**src/rtl/clk_div_multi.sv**
```systemverilog
// clk_div_multi: NUM_CH programmable clock dividers with per-period tick,
// glitch-free ratio updates at period boundaries and a common phase sync.
module clk_div_multi #(
   parameter int NUM_CH      = 4,
   parameter int DIV_W       = 8,
   parameter int DEFAULT_DIV = 2,
   localparam int CH_W       = (NUM_CH > 1) ? $clog2(NUM_CH) : 1
) (
   input  logic              clk,
   input  logic              reset,
   input  logic              div_wr_en,
   input  logic [CH_W-1:0]   div_wr_ch,
   input  logic [DIV_W-1:0]  div_wr_val,
   input  logic              sync,
   output logic [NUM_CH-1:0] clk_out,
   output logic [NUM_CH-1:0] tick,
   output logic [NUM_CH-1:0] div_busy
);

   localparam logic [DIV_W-1:0] ONE  = DIV_W'(1);
   localparam logic [DIV_W-1:0] TWO  = DIV_W'(2);
   localparam logic [DIV_W-1:0] DEFN = DIV_W'(DEFAULT_DIV);

   typedef enum logic {
      S_RUN  = 1'b0,
      S_STOP = 1'b1
   } st_t;

   for (genvar i = 0; i < NUM_CH; i++) begin : g_ch
      st_t              st_q;
      st_t              st_d;
      logic [DIV_W-1:0] n_q;
      logic [DIV_W-1:0] n_d;
      logic [DIV_W-1:0] p_q;
      logic [DIV_W-1:0] p_d;
      logic [DIV_W-1:0] cnt_q;
      logic [DIV_W-1:0] cnt_d;
      logic [DIV_W-1:0] half;
      logic [DIV_W-1:0] p_eff;
      logic             pend_q;
      logic             pend_d;
      logic             pend_eff;
      logic             wr_hit;
      logic             wrap;
      logic             do_sync;
      logic             do_stop;
      logic             do_wrap;
      logic             apply;
      logic             clk_q;
      logic             clk_d;
      logic             tick_q;
      logic             tick_d;

      // A write in the current cycle already counts as pending at this edge.
      assign wr_hit   = div_wr_en && (div_wr_ch == CH_W'(i));
      assign pend_eff = pend_q | wr_hit;
      assign p_eff    = wr_hit ? div_wr_val : p_q;

      assign wrap = (cnt_q == n_q - ONE);
      assign half = n_q - (n_q >> 1);

      assign do_sync = sync;
      assign do_stop = !sync && (st_q == S_STOP);
      assign do_wrap = !sync && (st_q == S_RUN) && wrap;

      always_ff @(posedge clk or posedge reset) begin
         if (reset) begin
            st_q   <= S_RUN;
            n_q    <= DEFN;
            p_q    <= '0;
            pend_q <= 1'b0;
            cnt_q  <= '0;
            clk_q  <= 1'b0;
            tick_q <= 1'b0;
         end else begin
            st_q   <= st_d;
            n_q    <= n_d;
            p_q    <= p_d;
            pend_q <= pend_d;
            cnt_q  <= cnt_d;
            clk_q  <= clk_d;
            tick_q <= tick_d;
         end
      end

      always_comb begin
         st_d   = st_q;
         n_d    = n_q;
         p_d    = p_eff;
         pend_d = pend_eff;
         cnt_d  = cnt_q;
         apply  = 1'b0;
         unique case (1'b1)
            do_sync: begin
               apply = pend_eff;
               cnt_d = '0;
            end
            do_stop: begin
               apply = pend_eff;
               cnt_d = '0;
            end
            do_wrap: begin
               apply = pend_eff;
               cnt_d = '0;
            end
            default: cnt_d = cnt_q + ONE;
         endcase
         if (apply) begin
            n_d    = p_eff;
            pend_d = 1'b0;
            st_d   = (p_eff < TWO) ? S_STOP : S_RUN;
         end
      end

      // High for ceil(N/2) counts, tick on count 0; silent while stopped.
      always_comb begin
         clk_d  = (st_q == S_RUN) && (cnt_q < half);
         tick_d = (st_q == S_RUN) && (cnt_q == '0);
      end

      assign clk_out[i]  = clk_q;
      assign tick[i]     = tick_q;
      assign div_busy[i] = pend_q;
   end

endmodule
```
**config.mk**
```make
export PLATFORM = ihp-sg13g2
export DESIGN_NAME = clk_div_multi
export DESIGN_NICKNAME = d
export VERILOG_FILES = /design/src/rtl/clk_div_multi.sv
export SDC_FILE = /design/constraint.sdc
export NUM_CORES = 1
export LEC_CHECK = 0
export ABC_CLOCK_PERIOD_IN_PS = 2440
export BUFFER_PORTS_ARGS = -buffer_cell sg13g2_buf_4
export CAP_MARGIN = 15
export CORE_UTILIZATION = 35
export DETAILED_ROUTE_END_ITERATION = 7
export MAX_ROUTING_LAYER = Metal4
export PLACE_DENSITY = 0.49
export SYNTH_ARGS = -nofsm -noshare
export SYNTH_HDL_FRONTEND = slang
export SYNTH_SLANG_ARGS = --single-unit
```
**constraint.sdc**
```tcl
create_clock -name clk -period 2.44 [get_ports clk]
set_input_delay 0.122 -clock clk [delete_from_list [all_inputs] [get_ports clk]]
set_output_delay 0.122 -clock clk [all_outputs]
set_load 0.02 [all_outputs]
```
Word level (Yosys, flattened, before mapping)
Index checks and enable logic that the tools add are counted.

Register bits: 112. Output and inout port bits: 12.

$add $sub $neg: 12. $lt $le $gt $ge: 8. Equal/unequal tests: 7. Muxes and demuxes: 20. Bitwise gates (word level): 8. Reductions and logical operators: 34.

Operators with widths (number): two-way mux 8 bit (8); adder 8 x 1 -> 8 bit, second input constant (4); equality test 8 bit (4); zero test 8 bit (4); less-than comparator 8 x 2 -> 1 bit, second input constant (4); less-than comparator 8 bit (4); subtractor 8 x 1 -> 8 bit, second input constant (4); subtractor 8 x 7 -> 8 bit (4); logical AND 1 bit (24); two-way mux 1 bit (12); OR reduction 3 bit (4); equality test 2 bit, second input constant (2); NOT 1 bit (4); OR 1 bit (4); equality test 2 x 1 -> 1 bit, second input constant (1); zero test 2 bit (1); zero test 1 bit (1).

Longest topological paths before layout
Gate-level depths: netlist of run 1.

Word-level depth: 6. Depth in mapped cells: 9. Depth with buffers taken out: 7.

Worst setup path after synthesis of run 1
No wires, ideal clock.

Path type: register to register. Start point: register g_ch[3].n_q[2]. End point: register g_ch[3].n_q[4]. Setup time: 0.122 ns. Arrival: 1.278 ns. Setup slack: 1.040 ns. Stages on the path, launching flop included: 10. Path buffers: 2. Cell sequence: dfrbpq_1 -> buf_2 -> or2_1 -> nor4_1 -> mux2_1 -> nor3_1 -> a21o_1 -> nor2b_1 -> buf_4 -> mux2_1.

Cells in the longest elaborated chain, start to end: 5.

RTL lines: start: declaration (RTL line 32) `logic [DIV_W-1:0] n_q;`; start signal: assignment (RTL line 77) `n_q <= n_d;`; subtractor 8 x 1 -> 8 bit (RTL line 59) `assign wrap = (cnt_q == n_q - ONE);`; equality test 8 bit (RTL line 59); logical AND 1 bit (RTL line 64) `assign do_wrap = !sync && (st_q == S_RUN) && wrap;`; OR reduction 3 bit (no line); two-way mux 1 bit (RTL line 93) `unique case (1'b1)`.

No other way between the ends. A chain may end at the register's enable or synchronous reset.

Final worst setup path of run 1
Start point: register g_ch[3].n_q[1]. End point: register g_ch[3].n_q[1].

Same word-level chain as after synthesis.

==> results of run 1 <==
[cells by family (layout without fill, tap and decap cells)]
kind of cell	Yosys count	count (layout)	synth area share (%)
compound gates	102	102	8.90
buf+inv	118	124	7.68
flops	112	112	45.9
mux	73	73	11.1
simple gates	271	271	20.2
xor+xnor	52	52	6.31
[state kept, by name (all words and copies together), names as in the netlist]
| register | count |
|---|---|
| g_ch.pend_q | 4 |
| g_ch.cnt_q | 32 |
| g_ch.p_q | 32 |
| g_ch.clk_q | 4 |
| g_ch.st_q | 4 |
| g_ch.tick_q | 4 |
| g_ch.n_q | 32 |
[worst max path at each step]
| stage | start | to | slack, ps | depth (start not counted) |
|---|---|---|---|---|
| 2_1_floorplan | reset | g_ch[0].clk_q | 190 | 1 |
| 3_3_place_gp | g_ch[3].n_q[1] | g_ch[3].n_q[7] | 690 | 7 |
| 3_5_place_dp | g_ch[3].n_q[1] | g_ch[3].n_q[5] | 670 | 7 |
| 4_1_cts | g_ch[3].n_q[1] | g_ch[3].n_q[1] | 660 | 7 |
| 5_1_grt | g_ch[2].n_q[0] | g_ch[2].n_q[3] | 520 | 7 |
| 6_report | g_ch[3].n_q[1] | g_ch[3].n_q[1] | 640 | 7 |
[cell usage in the layout, fill, tap and decap left out, types with 22 or more instances in the layout]
master      n
nand2_1    31
nor2b_1    29
mux2_1     73
xnor2_1    38
o21ai_1    35
nor4_1     22
dfrbpq_1  112
inv_1      44
buf_1      36
nor2_1     78
a21oi_1    25
buf_4      25
[cell type report]
| class | instances | area share, % |
|---|---|---|
| clock buffer | 17 | 5.91 |
| inverter | 44 | 1.89 |
| timing repair buffer | 63 | 5.07 |
| multi-input combinational | 498 | 43.8 |
| sequential | 112 | 43.3 |
[worst max-delay path, delay by kind of cell (launching register included)]
kind / cells / cell delay [ps]
AO/OA/AOI/OAI: 1 / 170
multiplexers: 2 / 460
flip-flops: 1 / 250
AND/OR/NAND/NOR: 4 / 810
[routing by layer]
layer | global-route usage [%] | vias up
Metal4 | 0 | 0
Metal3 | 9.11 | 67
Metal1 | - | 2537
Metal2 | 14.1 | 2237
Metal5 | - | -
[power by group]
group / switching [mW] / internal, mW
logic: 0.687 / 0.749
clock network: 0.528 / 0.982
registers: 0.306 / 3.02
total: 1.52 / 4.76
[metrics by stage]
step	cell area (um2)	cells	util, %	setup slack (ps)	hold slack [ps]
after global placement	11900	717	35.7	685	308
after CTS	12700	734	37.9	659	59.0
after detailed placement	11900	717	35.7	672	310
after floorplan	12000	728	-	188	263
after global routing	12700	734	37.9	519	53.3
final	12700	734	37.9	645	72.2
==> flow_metrics.py, run 1 <==
metrics = {
    "run_status": {
        "outcome": "finished with violations",
        "violations": "max-fanout violations",
    },
    "placed_design": {
        "place_hpwl_mm": 14.9,
        "port_buffers": 25,
        "gp_congestion": 0.576,
    },
    "synth": {
        "yosys.cell_count.top_type": "dfrbpq_1",
        "ys_ff_latch": 112,
        "synth-main-ff-cell": "dfrbpq_1",
        "yosysWarningCount": 1,
        "synth_top_area_cell": "dfrbpq_1",
        "synth_top_area_share_pct": 45.9,
        "synthCells": 728,
        "netlist_area_mm2": 0.0120,
        "ys_top_cells_by_area": "dfrbpq_1 46%, mux2_1 11%, nor2_1 4.7%",
        "synth_cell_type_count": 32,
        "yosysSeqAreaShare_pct": 45.9,
        "synth_area_per_cell_um2": 16.4,
        "syn-num-nets": 742,
        "synth.top_cells.by_count": "112 x dfrbpq_1, 78 x nor2_1, 73 x mux2_1, 44 x inv_1, 38 x xnor2_1",
    },
    "clock_network": {
        "cts_hold_buf": 0,
        "clockRootBuffer": "buf_8",
        "cts_buffer_depth": 2,
        "cts_tree": "built",
        "path_clk_slew_ps": 30,
        "htree_levels": 4,
        "postCtsSetupBuffers": 0,
        "clock_latency_ps": 300,
        "numCtsBuffers": 17,
        "cts.sinks": 112,
        "cts_resized": 0,
    },
    "sta": {
        "fin_skew_ps": 2.82,
        "final.setup.tns_ps": 0,
        "finalHoldViolations": 0,
        "tightest_slew_ps": 437,
        "drv_fanout": 1,
        "relSlewSlack_pct": 82.6,
        "final-max-slew-violation-count": 0,
        "fmax_ghz": 0.557,
        "period_minus_slack_ps": 1800,
        "rsz0062_at_grt": "no",
        "setup_viol": 0,
        "min_period_over_period_pct": 73.6,
    },
    "die": {
        "start_util_pct": 35.8,
        "rows": 48,
        "pin_count": 26,
        "n_tap_cell": 0,
        "fp.dieW_um": 220,
        "fp.dieH_um": 220,
        "dieArea_mm2": 0.0483,
        "core-area_mm2": 0.0334,
    },
    "pwr": {
        "p_per_area_mw_per_mm2": 495,
        "ir_worst_vdd_mv": 2.78,
        "p_total_mw": 6.28,
        "leakage_nw": 1370,
    },
    "global_routing": {
        "track_usage_pct": 7.84,
        "first_global_vias": 5029,
        "grt_remaining_overflow": 0,
        "grt_max_degree": 17,
        "grt_pass1_wl_mm": 31.9,
        "antenna_found_initial": 0,
    },
    "finish": {
        "drive_above_1_share_pct": 6.95,
        "fillers": 2071,
        "multi_input_area_mm2": 0.00556,
        "finalNetCount": 750,
        "antenna_cells": 0,
        "syn2layout_area_growth_pct": 5.96,
        "seqCellArea_mm2": 0.00549,
    },
    "route": {
        "metal2_length_mm": 10.7,
        "wl_metal4_um": 262,
        "dr.max_layer_used": "Metal4",
        "drtPass1Iterations": 4,
        "vias_per_cell": 6.60,
        "drtAntennaViolNets": 0,
        "wl_metal3_mm": 8.94,
        "drc_errors": 0,
        "vias": 4841,
        "wl_per_cell_um": 27.2,
        "drt-total-wl_mm": 19.9,
        "drt_first_iter_violations": 198,
    },
    "critical_path": {
        "reg2reg_to": "g_ch[3].n_q[1]",
        "cp_slowest_stage_delay_ps": 390,
        "path_cells": "nand2b_1, nor4_1, mux2_1, nor3_1, a21o_1, nor2b_1, mux2_1",
        "crit_fanout": 8,
        "critical_path_class": "reg2reg",
        "critPathArrivalTime_ps": 1980,
        "reg2reg_depth": 7,
        "timing.rr.start": "g_ch[3].n_q[1]",
        "cp-start-kind": "flip-flop",
        "r2r_slack_ps": 640,
        "critPathCaptureType": "flip-flop",
        "worstPathRequired_ps": 2620,
        "cpMostUsedCell": "mux2_1",
        "cp_slowest_cell": "nor2b_1",
    },
    "flow_run": {
        "maxCapViolations": 0,
    },
    "hold_path": {
        "hp-start": "div_wr_val[3]",
        "hold_path_depth": 2,
        "hold_path_class": "in2reg",
        "whs_endpoint": "g_ch[0].p_q[3]",
    },
}
(Power assumes the default switching activity.)
==> run 2: changes to the inputs <==
ABC_CLOCK_PERIOD_IN_PS = 1500   (was 2440)
PLACE_DENSITY = 0.51   (was 0.49)
clock period = 1.5 ns   (was 2.44 ns; I/O delays follow)
==> run 2 against run 1 <==
  * The run still ends with max-fanout violations unresolved
  * Via count grew 2.0%
  * Count of clock-buffer cells in the layout is the same
  * First-iteration DRC count increased by 27%
  * Global-route usage up 0.13 points
  * Clock power up 62%
  * Routed wire length grew 1.2%
  * Critical path depth is 1 higher
  * Non-clock buffer count is 59 higher
  * Setup slack got worse by 570 ps
==> flow_metrics.py, run 2 (same netlist as run 1, synthesis figures left out) <==
metrics = {
    "global_routing": {
        "first_global_vias": 5246,
        "grt_pass1_wl_mm": 32.8,
        "track_usage_pct": 7.97,
        "grt_max_degree": 17,
        "grt_remaining_overflow": 0,
        "antenna_found_initial": 0,
    },
    "critical_path": {
        "critPathCaptureType": "flip-flop",
        "crit_fanout": 6,
        "critical_path_class": "reg2reg",
        "reg2reg_depth": 8,
        "reg2reg_to": "g_ch[2].clk_q",
        "worstPathRequired_ps": 1670,
        "timing.rr.start": "g_ch[2].n_q[1]",
        "r2r_slack_ps": 80,
        "worstSetupStartpoint": "g_ch[2].n_q[1]",
        "critPathArrivalTime_ps": 1600,
        "cp-start-kind": "flip-flop",
    },
    "sta": {
        "rsz0062_at_grt": "no",
        "final-max-slew-violation-count": 0,
        "min_period_over_period_pct": 95.0,
        "relSlewSlack_pct": 88.8,
        "fin_skew_ps": 10.4,
        "period_minus_slack_ps": 1420,
        "tightest_slew_ps": 282,
        "final.setup.tns_ps": 0,
        "fmax_ghz": 0.702,
        "drv_fanout": 1,
        "setup_viol": 0,
        "finalHoldViolations": 0,
    },
    "finish": {
        "drive_above_1_share_pct": 9.71,
        "syn2layout_area_growth_pct": 11.2,
        "reg.largest.list": "g_ch.cnt_q: 32 flops, g_ch.n_q: 32 flops, g_ch.p_q: 32 flops",
        "antenna_cells": 0,
        "finalNetCount": 809,
        "fillers": 2066,
        "final_cell_mix": "107 x dfrbpq_1, 77 x nor2_1, 77 x buf_1",
        "final_common_cell": "dfrbpq_1",
    },
    "die": {
        "core-area_mm2": 0.0334,
        "dieArea_mm2": 0.0483,
        "rows": 48,
        "pin_count": 26,
        "fp.dieH_um": 220,
        "fp.dieW_um": 220,
        "start_util_pct": 35.8,
        "n_tap_cell": 0,
    },
    "route": {
        "drtPass1Iterations": 4,
        "drt_first_iter_violations": 251,
        "drc_errors": 0,
        "drtAntennaViolNets": 0,
        "wl_per_cell_um": 25.4,
        "metal2_length_mm": 11.2,
        "wl_metal4_um": 231,
        "vias_per_cell": 6.23,
        "vias": 4937,
        "wl_metal3_mm": 8.73,
        "drt-total-wl_mm": 20.2,
    },
    "placed_design": {
        "place_hpwl_mm": 15.4,
        "gp_congestion": 0.592,
        "port_buffers": 25,
    },
    "hold_path": {
        "whs_endpoint": "g_ch[3].p_q[7]",
        "hp-start": "div_wr_val[7]",
        "hold_path_depth": 2,
        "hold_path_class": "in2reg",
    },
    "clock_network": {
        "path_clk_slew_ps": 30,
        "htree_levels": 4,
        "cts_buffer_depth": 2,
        "cts.sinks": 112,
        "clockRootBuffer": "buf_8",
        "cts_tree": "built",
        "clock_latency_ps": 300,
        "numCtsBuffers": 17,
    },
    "flow_run": {
        "maxCapViolations": 0,
    },
    "run_status": {
        "violations": "max-fanout violations",
        "outcome": "finished with violations",
    },
    "pwr": {
        "leakage_nw": 1340,
        "p_per_area_mw_per_mm2": 787,
        "ir_worst_vdd_mv": 13.0,
        "p_total_mw": 10.5,
    },
}
-- run 2: cell types whose count changed in the layout (fill, tap and decap cells not counted), sizes merged --
cell / previous run / this run
buf: 80 / 135
dlygate4sd3: 0 / 4
-- run 2: worst max-delay path by stage --
stage	cells after the start	endpoint
after global placement	8	g_ch[0].n_q[0]
final	8	g_ch[2].clk_q
after global routing	8	g_ch[2].n_q[5]
after detailed placement	8	g_ch[0].n_q[3]
after CTS	9	g_ch[0].n_q[3]
after floorplan	9	g_ch[3].n_q[4]
-- run 2: metrics by stage --
step           util, %  worst slack, ps  cell area [um2]  std cells  hold slack, ps
6_report          39.8             75.6            13300        793            20.7
5_1_grt           39.8             1.46            13300        793            4.55
4_1_cts           39.1             10.7            13100        783            5.33
3_5_place_dp      36.8             21.8            12300        765             306
3_3_place_gp      36.8             70.6            12300        765             305
2_1_floorplan        -              100            12000        728             216
-- run 2: worst max-delay path, stage by stage (launching register included) --
cell and delay (ps):
dfrbpq_1 190, buf_8 90, nand3b_1 200, or4_1 240
a22oi_1 140, nand3_1 110, o21ai_1 150, a21o_1 110
a221oi_1 60
-- run 2: repair_timing --
item	in CTS	in global routing
endpoints found under the hold margin	1	3
resized for setup	0	23
hold buffers	1	3
setup buffers	0	7
setup endpoints to repair	0	61
-- run 2: report_power, final --
| part | total (mW) | internal, mW | switching (mW) |
|---|---|---|---|
| sequential | 5.29 | 4.93 | 0.362 |
| clock | 2.44 | 1.60 | 0.843 |
| combinational | 2.73 | 1.40 | 1.33 |
| total | 10.5 | 7.93 | 2.54 |
-- run 2: routing by layer --
layer   share of wire [%]  global-route usage, %
Metal2                 56                   14.5
Metal3                 43                   9.01
Metal4                1.1                  0.100
Metal5                  0                      -
-- run 2: final cells by class --
cell class,count,area (um2),area share (%)
Timing Repair Buffer,122,1210,9.10
Clock buffer,17,749,5.64
Sequential cell,112,5500,41.3
Multi-Input combinational cell,498,5600,42.1
Inverter,44,241,1.81
==> run 3: changes to the inputs <==
ABC_CLOCK_PERIOD_IN_PS = 1400   (was 1500)
CTS_BUF_LIST = sg13g2_buf_2 sg13g2_buf_4 sg13g2_buf_8   (was not set)
PLACE_DENSITY = 0.49   (was 0.51)
clock period = 1.4 ns   (was 1.5 ns; I/O delays follow)
==> run 3 against run 2 <==
  * The run ends with max-fanout violations, negative setup slack unresolved
  * Cell area rose by 2.1%
  * Total power rose by 2.9%
  * Die area did not move
  * Sequential cell count did not move
  * Sequential share of layout area fell by 0.69 points
  * Final cell count rose by 5.7%
  * Fmax rose by 1.2%
  * Largest power group unchanged
==> flow_metrics.py, run 3 (same netlist as run 1, synthesis figures left out) <==
metrics = {
    "run_status": {
        "outcome": "finished with violations",
        "violations": "max-fanout violations, negative setup slack",
    },
    "die": {
        "rows": 48,
        "pin_count": 26,
        "n_tap_cell": 0,
        "start_util_pct": 35.8,
        "fp.dieH_um": 220,
        "core-area_mm2": 0.0334,
        "fp.dieW_um": 220,
        "dieArea_mm2": 0.0483,
    },
    "clock_network": {
        "numCtsBuffers": 17,
        "clockRootBuffer": "buf_8",
        "cts.sinks": 112,
        "clock_latency_ps": 240,
        "htree_levels": 4,
        "cts_tree": "built",
        "path_clk_slew_ps": 30,
        "cts_buffer_depth": 2,
    },
    "critical_path": {
        "crit_fanout": 5,
        "critPathCaptureType": "flip-flop",
        "cp-start-kind": "flip-flop",
        "worstPathRequired_ps": 1490,
        "critPathArrivalTime_ps": 1500,
        "critical_path_class": "reg2reg",
    },
    "finish": {
        "reg.largest.list": "g_ch.cnt_q: 32 flops, g_ch.n_q: 32 flops, g_ch.p_q: 32 flops",
        "final_cell_mix": "105 x buf_1, 95 x dfrbpq_1, 75 x nor2_1",
        "finalNetCount": 854,
        "drive_above_1_share_pct": 16.0,
        "multi_input_area_mm2": 0.00575,
        "antenna_cells": 0,
        "fillers": 2061,
        "seqCellArea_mm2": 0.00552,
        "syn2layout_area_growth_pct": 13.5,
        "final_common_cell": "buf_1",
    },
    "global_routing": {
        "grt_max_degree": 17,
        "track_usage_pct": 8.36,
        "grt_remaining_overflow": 0,
        "antenna_found_initial": 0,
        "grt_pass1_wl_mm": 34.1,
        "first_global_vias": 5366,
    },
    "route": {
        "drc_errors": 0,
        "vias_per_cell": 6.13,
        "wl_per_cell_um": 25.3,
        "drt-total-wl_mm": 21.2,
        "drtPass1Iterations": 4,
        "vias": 5137,
        "drt_first_iter_violations": 203,
        "drtAntennaViolNets": 0,
    },
    "pwr": {
        "ir_worst_vdd_mv": 7.07,
        "p_total_mw": 10.8,
        "leakage_nw": 1320,
        "p_per_area_mw_per_mm2": 793,
    },
    "sta": {
        "tightest_slew_ps": 304,
        "timing.final.ws_setup_ps": -7.52,
        "period_minus_slack_ps": 1410,
        "final.setup.tns_ps": -7.52,
        "rsz0062_at_grt": "yes",
        "final-max-slew-violation-count": 0,
        "relSlewSlack_pct": 87.9,
        "finalHoldViolations": 0,
        "setup_viol": 1,
        "min_period_over_period_pct": 101,
        "fmax_ghz": 0.710,
        "drv_fanout": 1,
        "fin_skew_ps": 5.26,
    },
    "flow_run": {
        "maxCapViolations": 0,
    },
    "hold_path": {
        "hold_path_class": "in2reg",
    },
    "placed_design": {
        "place_hpwl_mm": 16.1,
        "dpl_worst_slack_ps": -66.6,
        "port_buffers": 25,
        "gp_congestion": 0.572,
    },
}
[run 3: cell count changes in the layout (fill, tap and decap cells not counted), sizes merged]
cell and delta:
buf +49, dlygate4sd3 -4
[run 3: final timing paths]
kind / from / end / slack [ps] / cells past startpoint
min in group asynchronous: reset / g_ch[2].n_q[1] / 110 / 2
max in group asynchronous: reset / g_ch[3].n_q[2] / 820 / 4
worst max-delay path: g_ch[2].n_q[1] / g_ch[2].clk_q / -8 / 8
worst min register to register: g_ch[1].cnt_q[2] / g_ch[1].tick_q / 310 / 1
worst max register to register: g_ch[2].n_q[1] / g_ch[2].clk_q / -8 / 8
worst min-delay path: div_wr_val[0] / g_ch[2].p_q[0] / 80 / 2
[run 3: worst max-delay path, stage by stage, from the launching register on]
cell,delay [ps]
dfrbpq_2,190
buf_8,80
nand3b_1,210
nor3_2,150
mux2_1,200
o21ai_1,100
o21ai_1,90
a21o_1,130
a221oi_1,130
[run 3: per-stage QoR]
| stage | util, % | hold slack [ps] | instance area [um2] | cells |
|---|---|---|---|---|
| 2_1_floorplan | - | 211 | 12000 | 728 |
| 3_3_place_gp | 37.8 | 303 | 12600 | 802 |
| 3_5_place_dp | 37.8 | 304 | 12600 | 802 |
| 4_1_cts | 39.3 | 68.2 | 13100 | 820 |
| 5_1_grt | 40.6 | 68.0 | 13600 | 838 |
| 6_report | 40.6 | 77.4 | 13600 | 838 |
[run 3: area by class of cell]
class,count,area share (%)
inverter,44,1.78
clock buffer,17,2.95
timing repair buffer,167,12.3
multi-input combinational,498,42.3
sequential,112,40.6
[run 3: metal layers]
metal	vias to the layer above	global-route usage, %	wire length, um
Metal1	2757	-	-
Metal2	2315	15.5	11700
Metal3	65	9.31	9200
Metal4	0	0	262
Metal5	-	-	0
[run 3: power breakdown]
| group | internal (mW) | switching [mW] |
|---|---|---|
| combinational | 1.83 | 1.66 |
| clock | 0.886 | 0.762 |
| sequential | 5.30 | 0.332 |
| total | 8.01 | 2.76 |
[run 3: what timing repair did]
item                       CTS  global route
setup endpoints to repair   30            63
setup buffers                1            18
pin swaps                    8            32
hold buffers                 0             0
gates cloned                 0             0
resized for setup           16            60
